### src/rtl/key_scanner.sv
// Password-lock key front end: synchronises and debounces four buttons plus the
// Change switch, and turns one accepted single-key press into a KeyValue/KeyPress pair.
module key_scanner #(
  parameter int DEBOUNCE_CYCLES = 20000,
  parameter int PRESS_CYCLES    = 4,
  parameter int CNT_W           = 15
) (
  input  logic       CLK,
  input  logic       CLR_N,
  input  logic [3:0] Btn,
  input  logic       ChangeRaw,
  output logic       KeyPress,
  output logic [1:0] KeyValue,
  output logic       Change,
  output logic       KeyErr,
  output logic       Busy
);

  // state   | meaning
  // IDLE    | no key accepted, waiting for a debounced key
  // SETUP   | KeyValue latched, one cycle ahead of the strobe
  // PRESS   | KeyPress high, strobe counter running down
  // RELEASE | strobe done, waiting for all keys up
  // REJECT  | chord seen, waiting for all keys up
  typedef enum logic [2:0] {IDLE, SETUP, PRESS, RELEASE, REJECT} state_t;

  localparam int PW = (PRESS_CYCLES > 1) ? $clog2(PRESS_CYCLES) : 1;
  localparam logic [CNT_W-1:0] DB_TC   = CNT_W'(DEBOUNCE_CYCLES - 1);
  localparam logic [PW-1:0]    PR_LOAD = PW'(PRESS_CYCLES - 1);

  logic [4:0]       sync1_q, sync2_q, deb_q, deb_d;
  logic [CNT_W-1:0] cnt_q [5];
  logic [CNT_W-1:0] cnt_d [5];

  state_t     state_q, state_d;
  logic [PW-1:0] pcnt_q, pcnt_d;
  logic [1:0] kv_q, kv_d;
  logic       press_q, press_d;
  logic       err_q, err_d;
  logic       busy_q, busy_d;

  logic [3:0] key;
  logic       one_hot, multi;
  logic [1:0] key_idx;

  always_ff @(posedge CLK or negedge CLR_N) begin
    if (!CLR_N) begin
      sync1_q <= '0;
      sync2_q <= '0;
      deb_q   <= '0;
      for (int i = 0; i < 5; i++) cnt_q[i] <= '0;
      state_q <= IDLE;
      pcnt_q  <= '0;
      kv_q    <= '0;
      press_q <= 1'b0;
      err_q   <= 1'b0;
      busy_q  <= 1'b0;
    end else begin
      sync1_q <= {ChangeRaw, Btn};
      sync2_q <= sync1_q;
      deb_q   <= deb_d;
      for (int i = 0; i < 5; i++) cnt_q[i] <= cnt_d[i];
      state_q <= state_d;
      pcnt_q  <= pcnt_d;
      kv_q    <= kv_d;
      press_q <= press_d;
      err_q   <= err_d;
      busy_q  <= busy_d;
    end
  end

  // The counter counts mismatching cycles; the DEBOUNCE_CYCLES-th one commits the level.
  always_comb begin
    deb_d = deb_q;
    for (int i = 0; i < 5; i++) begin
      cnt_d[i] = '0;
      if (sync2_q[i] != deb_q[i]) begin
        if (cnt_q[i] == DB_TC) deb_d[i] = sync2_q[i];
        else                   cnt_d[i] = cnt_q[i] + 1'b1;
      end
    end
  end

  assign key     = deb_q[3:0];
  assign one_hot = (key != 4'd0) && ((key & (key - 4'd1)) == 4'd0);
  assign multi   = (key != 4'd0) && !one_hot;

  always_comb begin
    key_idx = 2'd0;
    if (key[1]) key_idx = 2'd1;
    if (key[2]) key_idx = 2'd2;
    if (key[3]) key_idx = 2'd3;
  end

  always_comb begin
    state_d = state_q;
    pcnt_d  = pcnt_q;
    kv_d    = kv_q;
    err_d   = 1'b0;
    case (state_q)
      IDLE: begin
        if (one_hot) begin
          kv_d    = key_idx;
          state_d = SETUP;
        end else if (multi) begin
          err_d   = 1'b1;
          state_d = REJECT;
        end
      end
      SETUP: begin
        pcnt_d  = PR_LOAD;
        state_d = PRESS;
      end
      PRESS: begin
        if (pcnt_q == '0) state_d = RELEASE;
        else              pcnt_d  = pcnt_q - 1'b1;
      end
      RELEASE, REJECT: begin
        if (key == 4'd0) state_d = IDLE;
      end
      default: state_d = IDLE;
    endcase
    press_d = (state_d == PRESS);
    busy_d  = (state_d != IDLE);
  end

  assign KeyPress = press_q;
  assign KeyValue = kv_q;
  assign Change   = deb_q[4];
  assign KeyErr   = err_q;
  assign Busy     = busy_q;

endmodule

### config.mk
export PLATFORM = ihp-sg13g2
export DESIGN_NAME = key_scanner
export DESIGN_NICKNAME = d
export VERILOG_FILES = /design/src/rtl/key_scanner.sv
export SDC_FILE = /design/constraint.sdc
export NUM_CORES = 1
export LEC_CHECK = 0
export BUFFER_PORTS_ARGS = -buffer_cell sg13g2_buf_4
export CORE_MARGIN = 20
export CORE_UTILIZATION = 60
export CTS_CLUSTER_DIAMETER = 150
export DETAILED_ROUTE_END_ITERATION = 16
export PLACE_DENSITY_LB_ADDON = 0.3
export SKIP_LAST_GASP = 1
export SLEW_MARGIN = 10
export SYNTH_ARGS = -nofsm -noshare
export SYNTH_HDL_FRONTEND = slang
export SYNTH_SLANG_ARGS = --single-unit
### constraint.sdc
create_clock -name CLK -period 1.55 [get_ports CLK]
set_input_delay 0.155 -clock CLK [delete_from_list [all_inputs] [get_ports CLK]]
set_output_delay 0.155 -clock CLK [all_outputs]
set_load 0.005 [all_outputs]
==> metrics.yaml, run 1 <==
status:
  status: "finished with violations"
  violations: "fanout limit"
detailed_routing:
  dr_wl_metal3_mm: 4.83
  metal2Wirelength_mm: 6.24
  vias_per_cell: 6.45
  drt_iter0_drc: 235
  drt-total-wl_mm: 11.4
  drc_errors: 0
  routed-via-count: 3388
  antenna_left: 0
  dr.pass1.iters: 4
  wl_per_cell_um: 21.6
  route.metal4.wl_um: 297
timing:
  worst_pin_slew_ns: 0.289
  drv_fanout: 1
  setup_viol: 0
  clock_skew_ns: 0.00309
  fmax_mhz: 795
  slew_headroom_pct: 88.5
  period_share_pct: 81.2
  period_needed_ns: 1.26
  report.final.hold_viol_count: 0
  hold_ws_ns: 0.0325
  drv_slew: 0
  rsz0062_at_grt: "false"
  setup_tns_ns: 0
place:
  gp_congestion: 0.478
  hpwl_mm: 8.11
  port_buffers: 12
  place_area_um2: 8840
power:
  p_int_mw: 4.37
  leakagePower_nw: 349
  combPwrFrac_pct: 2.1
  powerDensity_nw_per_um2: 543
  switchingPower_uw: 717
  p_clk_share_pct: 28.1
  seqPwrFrac_pct: 69.8
  switching_share_pct: 14.1
  ir_drop_v: 0.00914
floorplan:
  taps: 0
  io_pins: 13
  num_rows: 31
  dieArea_um2: 25900
  start_util_pct: 62.3
  core_region_area_um2: 14100
  die_height_um: 161
  die_w_um: 161
grt:
  grt_overflow_total: 0
  grt_antenna_before_repair: 0
  grt_pass1_vias: 3447
  grt_use_total_pct: 6.36
  grt_pass1_wl_mm: 19.8
  grt_max_degree: 17
cells_and_area:
  area_growth_pct: 6.64
  layout.nets: 522
  diodes: 0
  drive_above_1_share_pct: 6.10
  postLayoutCellArea_um2: 9380
clock_network:
  clkSinkCount: 100
  cts_resized: 0
  cts.path.max_buffers: 2
  cts_max_level: 4
  cts_tree: "done"
  cts_made_buffers: 17
  clk_pin_slew_ns: 0.04
  clk_latency_ns: 0.33
  root_buffer: "buf_4"
  cts_setup_buffers: 0
  postCtsHoldBufs: 5
critical_path:
  path_class: "flip-flop to flip-flop"
  cp_top_family: "simple AND/OR/NAND/NOR gates"
  endpoint_kind: "flip-flop"
  cp_cell_sequence: "and4_1, nand4_1, o21ai_1, a21oi_1"
  path_max_fanout: 6
  r2r_slack_ns: 0.29
  path_buf_inv: 0
  critPathMaxStageDelay_ns: 0.30
  arrival_ns: 1.46
  critical_path_required_ns: 1.76
  slowest_stage: "nand4_1"
  cp-start-kind: "flip-flop"
synth:
  ys_ff_latch: 100
  synth.distinct_cells: 28
  synth.most_common_cell: "dfrbpq_1"
  synth_ff_type: "dfrbpq_1"
  syn_area_um2: 8790
  synth_seq_area_share_pct: 55.7
  yosysTopAreaCellShare_pct: 55.7
  syn_nets: 492
  avgSynthCellArea_um2: 18.1
  yosys_warnings: 1
  syn_inst: 485
  yosys-top-cells-area: "dfrbpq_1 56%, xor2_1 6.9%, nor2_1 6.8%, xnor2_1 4.6%, nand4_1 3.3%"
  synth_common_cells: "100 x dfrbpq_1, 82 x nor2_1, 42 x xor2_1"
  synth_top_area_cell: "dfrbpq_1"
min_path:
  hp-class: "primary input to asynchronous set/reset pin"
job:
  max-cap-violations: 0
==> kinds of logic (layout without fill, tap and decap cells) <==
family,Yosys count,count (layout),synth area share (%)
AO/OA/AOI/OAI,33,33,3.67
XOR/XNOR,70,70,11.6
buffers and inverters,50,90,4.85
flip-flops,100,100,55.7
multiplexers,5,5,1.03
AND/OR/NAND/NOR,227,227,23.2
==> state kept, by name, indices dropped and copies added, names as in the netlist, 2 cells and up <==
| name | cells |
|---|---|
| deb_q | 5 |
| pcnt_q | 2 |
| sync2_q | 5 |
| KeyValue | 2 |
| state_q | 3 |
| cnt_q | 75 |
| sync1_q | 5 |
==> cell type report <==
class,count,area [µm²]
timing repair buffer,47,477
inverter,14,76.2
fill,646,4740
clock buffer,17,392
clock inverter,12,65.3
sequential,100,4900
multi-input combinational,335,3470
==> power groups by stage <==
stage | Combinational, mW | Clock, mW | Sequential [mW]
after floorplan | 0.0519 | 0 | 3.58
after global placement | 0.0991 | 0 | 3.59
after detailed placement | 0.101 | 0 | 3.59
after CTS | 0.110 | 1.47 | 3.55
after global routing | 0.121 | 1.56 | 3.55
final | 0.108 | 1.43 | 3.55
==> cell usage in the layout, fill, tap and decap left out, drive strengths merged <==
cell	instances
inv	26
nor2	82
nand4	27
a21o	5
nand3	24
nor4	16
o21ai	13
and3	1
buf	59
dlygate4sd3	5
nand2	31
xnor2	28
xor2	42
or3	8
and2	7
and4	10
or2	1
nand2b	6
a221oi	1
mux2	5
dfrbpq	100
nor3	11
a21oi	14
or4	3
==> worst paths after layout <==
check                                     startpoint              endpoint  depth (start not counted)
worst max-delay path              cnt_q[0]$_DFF_PN0_   cnt_q[14]$_DFF_PN0_                          4
worst min-delay path                           CLR_N   cnt_q[64]$_DFF_PN0_                          1
worst max register to register    cnt_q[0]$_DFF_PN0_   cnt_q[14]$_DFF_PN0_                          4
worst min register to register  sync1_q[0]$_DFF_PN0_  sync2_q[0]$_DFF_PN0_                          0
max in group asynchronous                      CLR_N   cnt_q[34]$_DFF_PN0_                          3
min in group CLK                sync1_q[0]$_DFF_PN0_  sync2_q[0]$_DFF_PN0_                          0
==> routing by layer <==
metal,vias up,part of all wire [%],track usage [%]
Metal1,1789,-,-
Metal2,1536,55,16.5
Metal3,63,42,9.69
Metal4,0,2.6,0.0701
Metal5,-,0,0
==> metrics by stage <==
stage                     power [mW]  utilization, %  worst slack, ns  instances
after CTS                       5.13            66.4            0.295        525
final                           5.09            66.4            0.292        525
after detailed placement        3.69            62.6            0.316        491
after global placement          3.69            62.6            0.358        491
after global routing            5.24            66.4            0.123        525
after floorplan                 3.63               -            0.527        485
==> worst register-to-register path, stage delays in order, from the launching register on <==
cell      delay [ns]
dfrbpq_1        0.23
and4_1          0.24
nand4_1         0.30
o21ai_1         0.28
a21oi_1         0.08
Note: power is estimated with default switching activity, not from simulation.
==> run 2: changes to the inputs <==
--- a/config.mk
+++ b/config.mk
@@ -7,7 +7,7 @@
 export LEC_CHECK = 0
 export BUFFER_PORTS_ARGS = -buffer_cell sg13g2_buf_4
 export CORE_MARGIN = 20
-export CORE_UTILIZATION = 60
+export CORE_UTILIZATION = 55
 export CTS_CLUSTER_DIAMETER = 150
 export DETAILED_ROUTE_END_ITERATION = 16
 export PLACE_DENSITY_LB_ADDON = 0.3
==> constraint.sdc (replaced) <==
create_clock -name CLK -period 1.1 [get_ports CLK]
set_input_delay 0.11 -clock CLK [delete_from_list [all_inputs] [get_ports CLK]]
set_output_delay 0.11 -clock CLK [all_outputs]
set_load 0.005 [all_outputs]
==> metrics.yaml, run 2 (synthesized netlist as in run 1, its figures left out) <==
status:
  status: "finished with violations"
  violations: "fanout limit"
power:
  power_mw: 7.17  # +41%
  p_clk_share_pct: 27.9  # -0.2 points
  p_int_mw: 6.17  # +41%
  powerDensity_nw_per_um2: 754  # +39%
  seqPwrFrac_pct: 69.7  # about the same
  ir_drop_v: 0.0133  # +45%
  leakagePower_nw: 409  # +17%
  switching_share_pct: 14.0  # -0.12 points
  combPwrFrac_pct: 2.4  # +0.3 points
  switchingPower_mw: 1.00  # +40%
cells_and_area:
  layout.nets: 536  # +2.7%
  fill_cells: 758  # +17%
  multi_input_area_um2: 3470  # +0.16%
  area_growth_pct: 8.23
  seqCellArea_um2: 4900  # unchanged
  utilization_pct: 62.3  # -4.1 points
  largest_register: "cnt_q"
  diodes: 0  # unchanged
  postLayoutCellArea_um2: 9520  # +1.5%
  stdcell_count: 539  # +2.7%
  drive_above_1_share_pct: 8.35  # +2.3 points
  mostFrequentLayoutCells: "100 x dfrbpq_1, 82 x nor2_1, 42 x xor2_1, 31 x nand2_1, 31 x buf_1"
  largest_reg_flops: 75  # unchanged
  final_common_cell: "dfrbpq_1"
floorplan:
  dieArea_um2: 27700  # +6.8%
  num_rows: 32  # +3.2%
  core_region_area_um2: 15300  # +8.2%
  taps: 0  # unchanged
  die_w_um: 166  # +3.3%
  io_pins: 13  # unchanged
  start_util_pct: 57.6  # -4.7 points
  die_height_um: 166  # +3.3%
place:
  dp_cells: 502  # +2.2%
  pre_cts_ws_ns: 0.0464  # -0.269 ns
  place_area_um2: 8940  # +1.1%
  gp_congestion: 0.493  # +3.2%
  hpwl_mm: 8.35  # +2.9%
  port_buffers: 12  # unchanged
timing:
  drv_fanout: 1  # unchanged
  slew_headroom_pct: 87.5  # -0.95 points
  rsz0062_at_grt: "true"
  fmax_mhz: 935  # +18%
  clock_skew_ns: 0.00369  # +0.000595 ns
  period_share_pct: 97.2  # +16 points
  report.final.hold_viol_count: 0  # unchanged
  setup_viol: 0  # unchanged
  drv_slew: 0  # unchanged
  period_needed_ns: 1.07  # -0.189 ns
  setup_tns_ns: 0  # unchanged
  hold_ws_ns: 0.192  # +0.159 ns
  worst_pin_slew_ns: 0.313  # +0.0239 ns
  setup_ws_ns: 0.0308  # -0.261 ns
detailed_routing:
  drt_iter0_drc: 167  # -29%
  wl_per_cell_um: 21.2  # -2.2%
  vias_per_cell: 6.17  # -4.4%
  route.metal4.wl_um: 104  # -65%
  dr_wl_metal3_mm: 4.81  # -0.48%
  antenna_left: 0  # unchanged
  drc_errors: 0  # unchanged
  metal2Wirelength_mm: 6.50  # +4.2%
  drt-total-wl_mm: 11.4  # +0.39%
  routed-via-count: 3325  # -1.9%
  dr.pass1.iters: 4  # unchanged
clock_network:
  clk_pin_slew_ns: 0.04  # about the same
  clk_latency_ns: 0.34  # about the same
  cts_tree: "done"
  clkSinkCount: 100  # unchanged
  cts_made_buffers: 17  # unchanged
  cts_max_level: 4  # unchanged
  cts.path.max_buffers: 2  # unchanged
  root_buffer: "buf_4"
critical_path:
  r2r_slack_ns: 0.03  # -0.26 ns
  endpoint_kind: "flip-flop"
  critical_path_required_ns: 1.32  # -0.44 ns
  critPathMaxStageDelay_ns: 0.26  # -0.04 ns
  timing.rr.start: "cnt_q[35]$_DFF_PN0_"
  cp-start-kind: "flip-flop"
  arrival_ns: 1.29  # -0.17 ns
  path_class: "flip-flop to flip-flop"
  rr_worst_depth: 4  # unchanged
  path_max_fanout: 6  # unchanged
  slowest_stage: "nand4_1"
  timing.rr.end: "cnt_q[43]$_DFF_PN0_"
  cp_cell_sequence: "nand4_1, nor4_1, xnor2_1, nor2_1"
grt:
  grt_overflow_total: 0  # unchanged
  grt_use_total_pct: 5.88  # -0.48 points
  grt_use_metal2_pct: 15.2  # -1.3 points
  grt_pass1_wl_mm: 19.6  # -1.1%
  use_metal4_pct: 0  # -0.070 points
  top_usage_layer: "Metal2"
  grt_max_degree: 17  # unchanged
  grt_use_metal3_pct: 9.00  # -0.69 points
  grt_antenna_before_repair: 0  # unchanged
  grt_pass1_vias: 3479  # +0.93%
min_path:
  min_to: "sync2_q[4]$_DFF_PN0_"
  hp-start: "sync1_q[4]$_DFF_PN0_"
  hp-class: "flip-flop to flip-flop"
  whs_path_depth: 0
job:
  max-cap-violations: 0  # unchanged
==> run 2: cell count changes in the layout (fill, tap and decap cells not counted), sizes merged <==
cell         before  now
buf              59   72
dlygate4sd3       5    6
==> run 2: routing by layer <==
| metal | part of all wire, % | vias up |
|---|---|---|
| Metal5 | 0 | - |
| Metal4 | 0.91 | 0 |
| Metal3 | 42 | 36 |
| Metal2 | 57 | 1480 |
| Metal1 | - | 1809 |
==> run 2: timing repair <==
action                     4_1_cts  5_1_grt
setup endpoints to repair        0       11
setup buffers                    0        2
gates resized for setup          0        4
hold buffers                     6        0
hold endpoints to repair         7        0
==> run 2: cell type report <==
type	instances	area share [%]
inverter	14	0.801
multi-input combinational	335	36.5
timing repair buffer	61	6.43
clock buffer	17	4.12
sequential	100	51.5
clock inverter	12	0.686
==> run 2: how the worst max path moves through the flow <==
| stage | from | end | slack [ns] |
|---|---|---|---|
| after global placement | cnt_q[2]$_DFF_PN0_ | cnt_q[14]$_DFF_PN0_ | 0.09 |
| final | cnt_q[35]$_DFF_PN0_ | cnt_q[43]$_DFF_PN0_ | 0.03 |
| after CTS | cnt_q[35]$_DFF_PN0_ | cnt_q[43]$_DFF_PN0_ | 0.03 |
| after detailed placement | cnt_q[35]$_DFF_PN0_ | cnt_q[43]$_DFF_PN0_ | 0.05 |
| after global routing | cnt_q[40]$_DFF_PN0_ | cnt_q[43]$_DFF_PN0_ | -0.09 |
| after floorplan | cnt_q[1]$_DFF_PN0_ | cnt_q[10]$_DFF_PN0_ | 0.08 |
==> run 2: power by group through the flow <==
| stage | sequential (mW) | clock (mW) | combinational [mW] |
|---|---|---|---|
| finish | 5.00 | 2.00 | 0.172 |
| global placement | 5.05 | 0 | 0.156 |
| floorplan | 5.05 | 0 | 0.0732 |
| detailed placement | 5.05 | 0 | 0.159 |
| CTS | 5.00 | 2.05 | 0.175 |
| global route | 5.00 | 2.17 | 0.194 |
==> run 2: critical path, delay by kind of cell, from the launching register on <==
family	cells	cell delay (ns)
and+or+nand+nor	3	0.55
DFF	1	0.24
xor gates and xnor gates	1	0.15
==> run 3: changes to the inputs <==
--- a/config.mk
+++ b/config.mk
@@ -5,9 +5,10 @@
 export SDC_FILE = /design/constraint.sdc
 export NUM_CORES = 1
 export LEC_CHECK = 0
-export BUFFER_PORTS_ARGS = -buffer_cell sg13g2_buf_4
+export BUFFER_PORTS_ARGS = -buffer_cell sg13g2_buf_1
 export CORE_MARGIN = 20
-export CORE_UTILIZATION = 55
+export CORE_UTILIZATION = 56
+export CTS_BUF_LIST = sg13g2_buf_2
 export CTS_CLUSTER_DIAMETER = 150
 export DETAILED_ROUTE_END_ITERATION = 16
 export PLACE_DENSITY_LB_ADDON = 0.3
==> metrics.yaml, run 3 (synthesized netlist as in run 1, its figures left out) <==
floorplan:
  taps: 0  # unchanged
  start_util_pct: 58.2  # +0.66 points
  die_height_um: 165  # -0.68%
  dieArea_um2: 27300  # -1.4%
  die_w_um: 165  # -0.68%
  core_region_area_um2: 15100  # -1.1%
  io_pins: 13  # unchanged
  num_rows: 32  # unchanged
critical_path:
  path_class: "flip-flop to flip-flop"
  critPathLaunch: "cnt_q[3]$_DFF_PN0_"
  arrival_ns: 1.25  # -0.04 ns
  rr_worst_depth: 5  # +1
  timing.rr.end: "cnt_q[13]$_DFF_PN0_"
  timing.rr.start: "cnt_q[3]$_DFF_PN0_"
  path_max_fanout: 4  # -2
  cp-start-kind: "flip-flop"
  r2r_slack_ns: 0.06  # +0.03 ns
  critical_path_required_ns: 1.31  # about the same
  endpoint_kind: "flip-flop"
timing:
  setup_viol: 0  # unchanged
  period_needed_ns: 1.04  # -0.0266 ns
  worst_pin_slew_ns: 0.296  # -0.0174 ns
  report.final.hold_viol_count: 0  # unchanged
  setup_tns_ns: 0  # unchanged
  hold_ws_ns: 0.185  # -0.00678 ns
  rsz0062_at_grt: "true"
  slew_headroom_pct: 88.2  # +0.69 points
  fmax_mhz: 959  # +2.6%
  period_share_pct: 94.8  # -2.4 points
  clock_skew_ns: 0.00973  # +0.00604 ns
  drv_slew: 0  # unchanged
  drv_fanout: 1  # unchanged
grt:
  grt_use_total_pct: 6.00  # +0.12 points
  grt_pass1_vias: 3392  # -2.5%
  grt_overflow_total: 0  # unchanged
  grt_max_degree: 17  # unchanged
  grt_pass1_wl_mm: 19.2  # -2.2%
  grt_antenna_before_repair: 0  # unchanged
cells_and_area:
  largest_register: "cnt_q"
  diodes: 0  # unchanged
  utilization_pct: 62.3  # about the same
  layout.nets: 550  # +2.6%
  final_common_cell: "dfrbpq_1"
  mostFrequentLayoutCells: "92 x dfrbpq_1, 82 x nor2_1, 47 x buf_1, 42 x xor2_1"
  drive_above_1_share_pct: 9.40  # +1.1 points
  postLayoutCellArea_um2: 9410  # -1.1%
  largest_reg_flops: 75  # unchanged
  area_growth_pct: 7.00
detailed_routing:
  routed-via-count: 3397  # +2.2%
  metal2Wirelength_mm: 6.50  # unchanged
  drt-total-wl_mm: 11.5  # +1.1%
  drc_errors: 0  # unchanged
  dr.max_layer_used: "Metal4"
  route.metal4.wl_um: 132  # +27%
  dr.pass1.iters: 4  # unchanged
  drt_iter0_drc: 196  # +17%
  antenna_left: 0  # unchanged
  wl_per_cell_um: 20.9  # -1.5%
  dr_wl_metal3_mm: 4.90  # +2.0%
  vias_per_cell: 6.14  # -0.42%
place:
  place_area_um2: 8950  # +0.10%
  port_buffers: 12  # unchanged
  hpwl_mm: 8.31  # -0.46%
  gp_congestion: 0.474  # -3.8%
clock_network:
  cts_max_level: 4  # unchanged
  cts_tree: "done"
  clkSinkCount: 100  # unchanged
  cts.path.max_buffers: 2  # unchanged
  clk_pin_slew_ns: 0.08  # +0.04 ns
  root_buffer: "buf_2"
  cts_made_buffers: 17  # unchanged
  clk_latency_ns: 0.34  # about the same
status:
  violations: "fanout limit"
  status: "finished with violations"
power:
  power_mw: 6.21  # -13%
  ir_drop_v: 0.00896  # -32%
  powerDensity_nw_per_um2: 660  # -12%
  leakagePower_nw: 399  # -2.4%
min_path:
  hp-class: "primary input to asynchronous set/reset pin"
job:
  max-cap-violations: 0  # unchanged
## run 3: repair_timing
action / in CTS / in global routing
resized for setup: 0 / 13
setup endpoints to repair: 0 / 26
setup buffers: 0 / 16
hold endpoints to repair: 5 / 0
hold buffers: 5 / 0
## run 3: area by class of cell
cell class                      count  area [µm²]
Clock buffer                       17         154
Clock inverter                     12        65.3
Fill cell                         749        5690
Inverter                           14        76.2
Multi-Input combinational cell    335        3470
Sequential cell                   100        4910
Timing Repair Buffer               75         726
## run 3: through the flow
stage,cells,setup slack (ns)
2_1_floorplan,485,0.0773
3_3_place_gp,503,0.0974
3_5_place_dp,503,0.0433
4_1_cts,537,0.00812
5_1_grt,553,-0.0351
6_report,553,0.0574
## run 3: metal layers
metal | vias up | global-route usage (%)
Metal1 | 1837 | -
Metal2 | 1523 | 15.3
Metal3 | 37 | 9.37
Metal4 | 0 | 0
Metal5 | - | 0
## run 3: worst max path at each step
stage	slack, ns	to
global route	-0.04	cnt_q[56]$_DFF_PN0_
global placement	0.1	cnt_q[13]$_DFF_PN0_
CTS	0.008	cnt_q[56]$_DFF_PN0_
detailed placement	0.04	cnt_q[26]$_DFF_PN0_
floorplan	0.08	cnt_q[10]$_DFF_PN0_
finish	0.06	cnt_q[13]$_DFF_PN0_
## run 3: power by group
group          internal (mW)  switching, mW
clock                  0.335          0.738
combinational         0.0793         0.0974
sequential              4.92         0.0359
total                   5.34          0.872
## run 3: worst max-delay path: stages, from the launching register on
cell and delay (ns):
dfrbpq_2 0.21, and4_1 0.17, nand4_1 0.17, buf_2 0.14
or3_1 0.15, a21oi_1 0.09
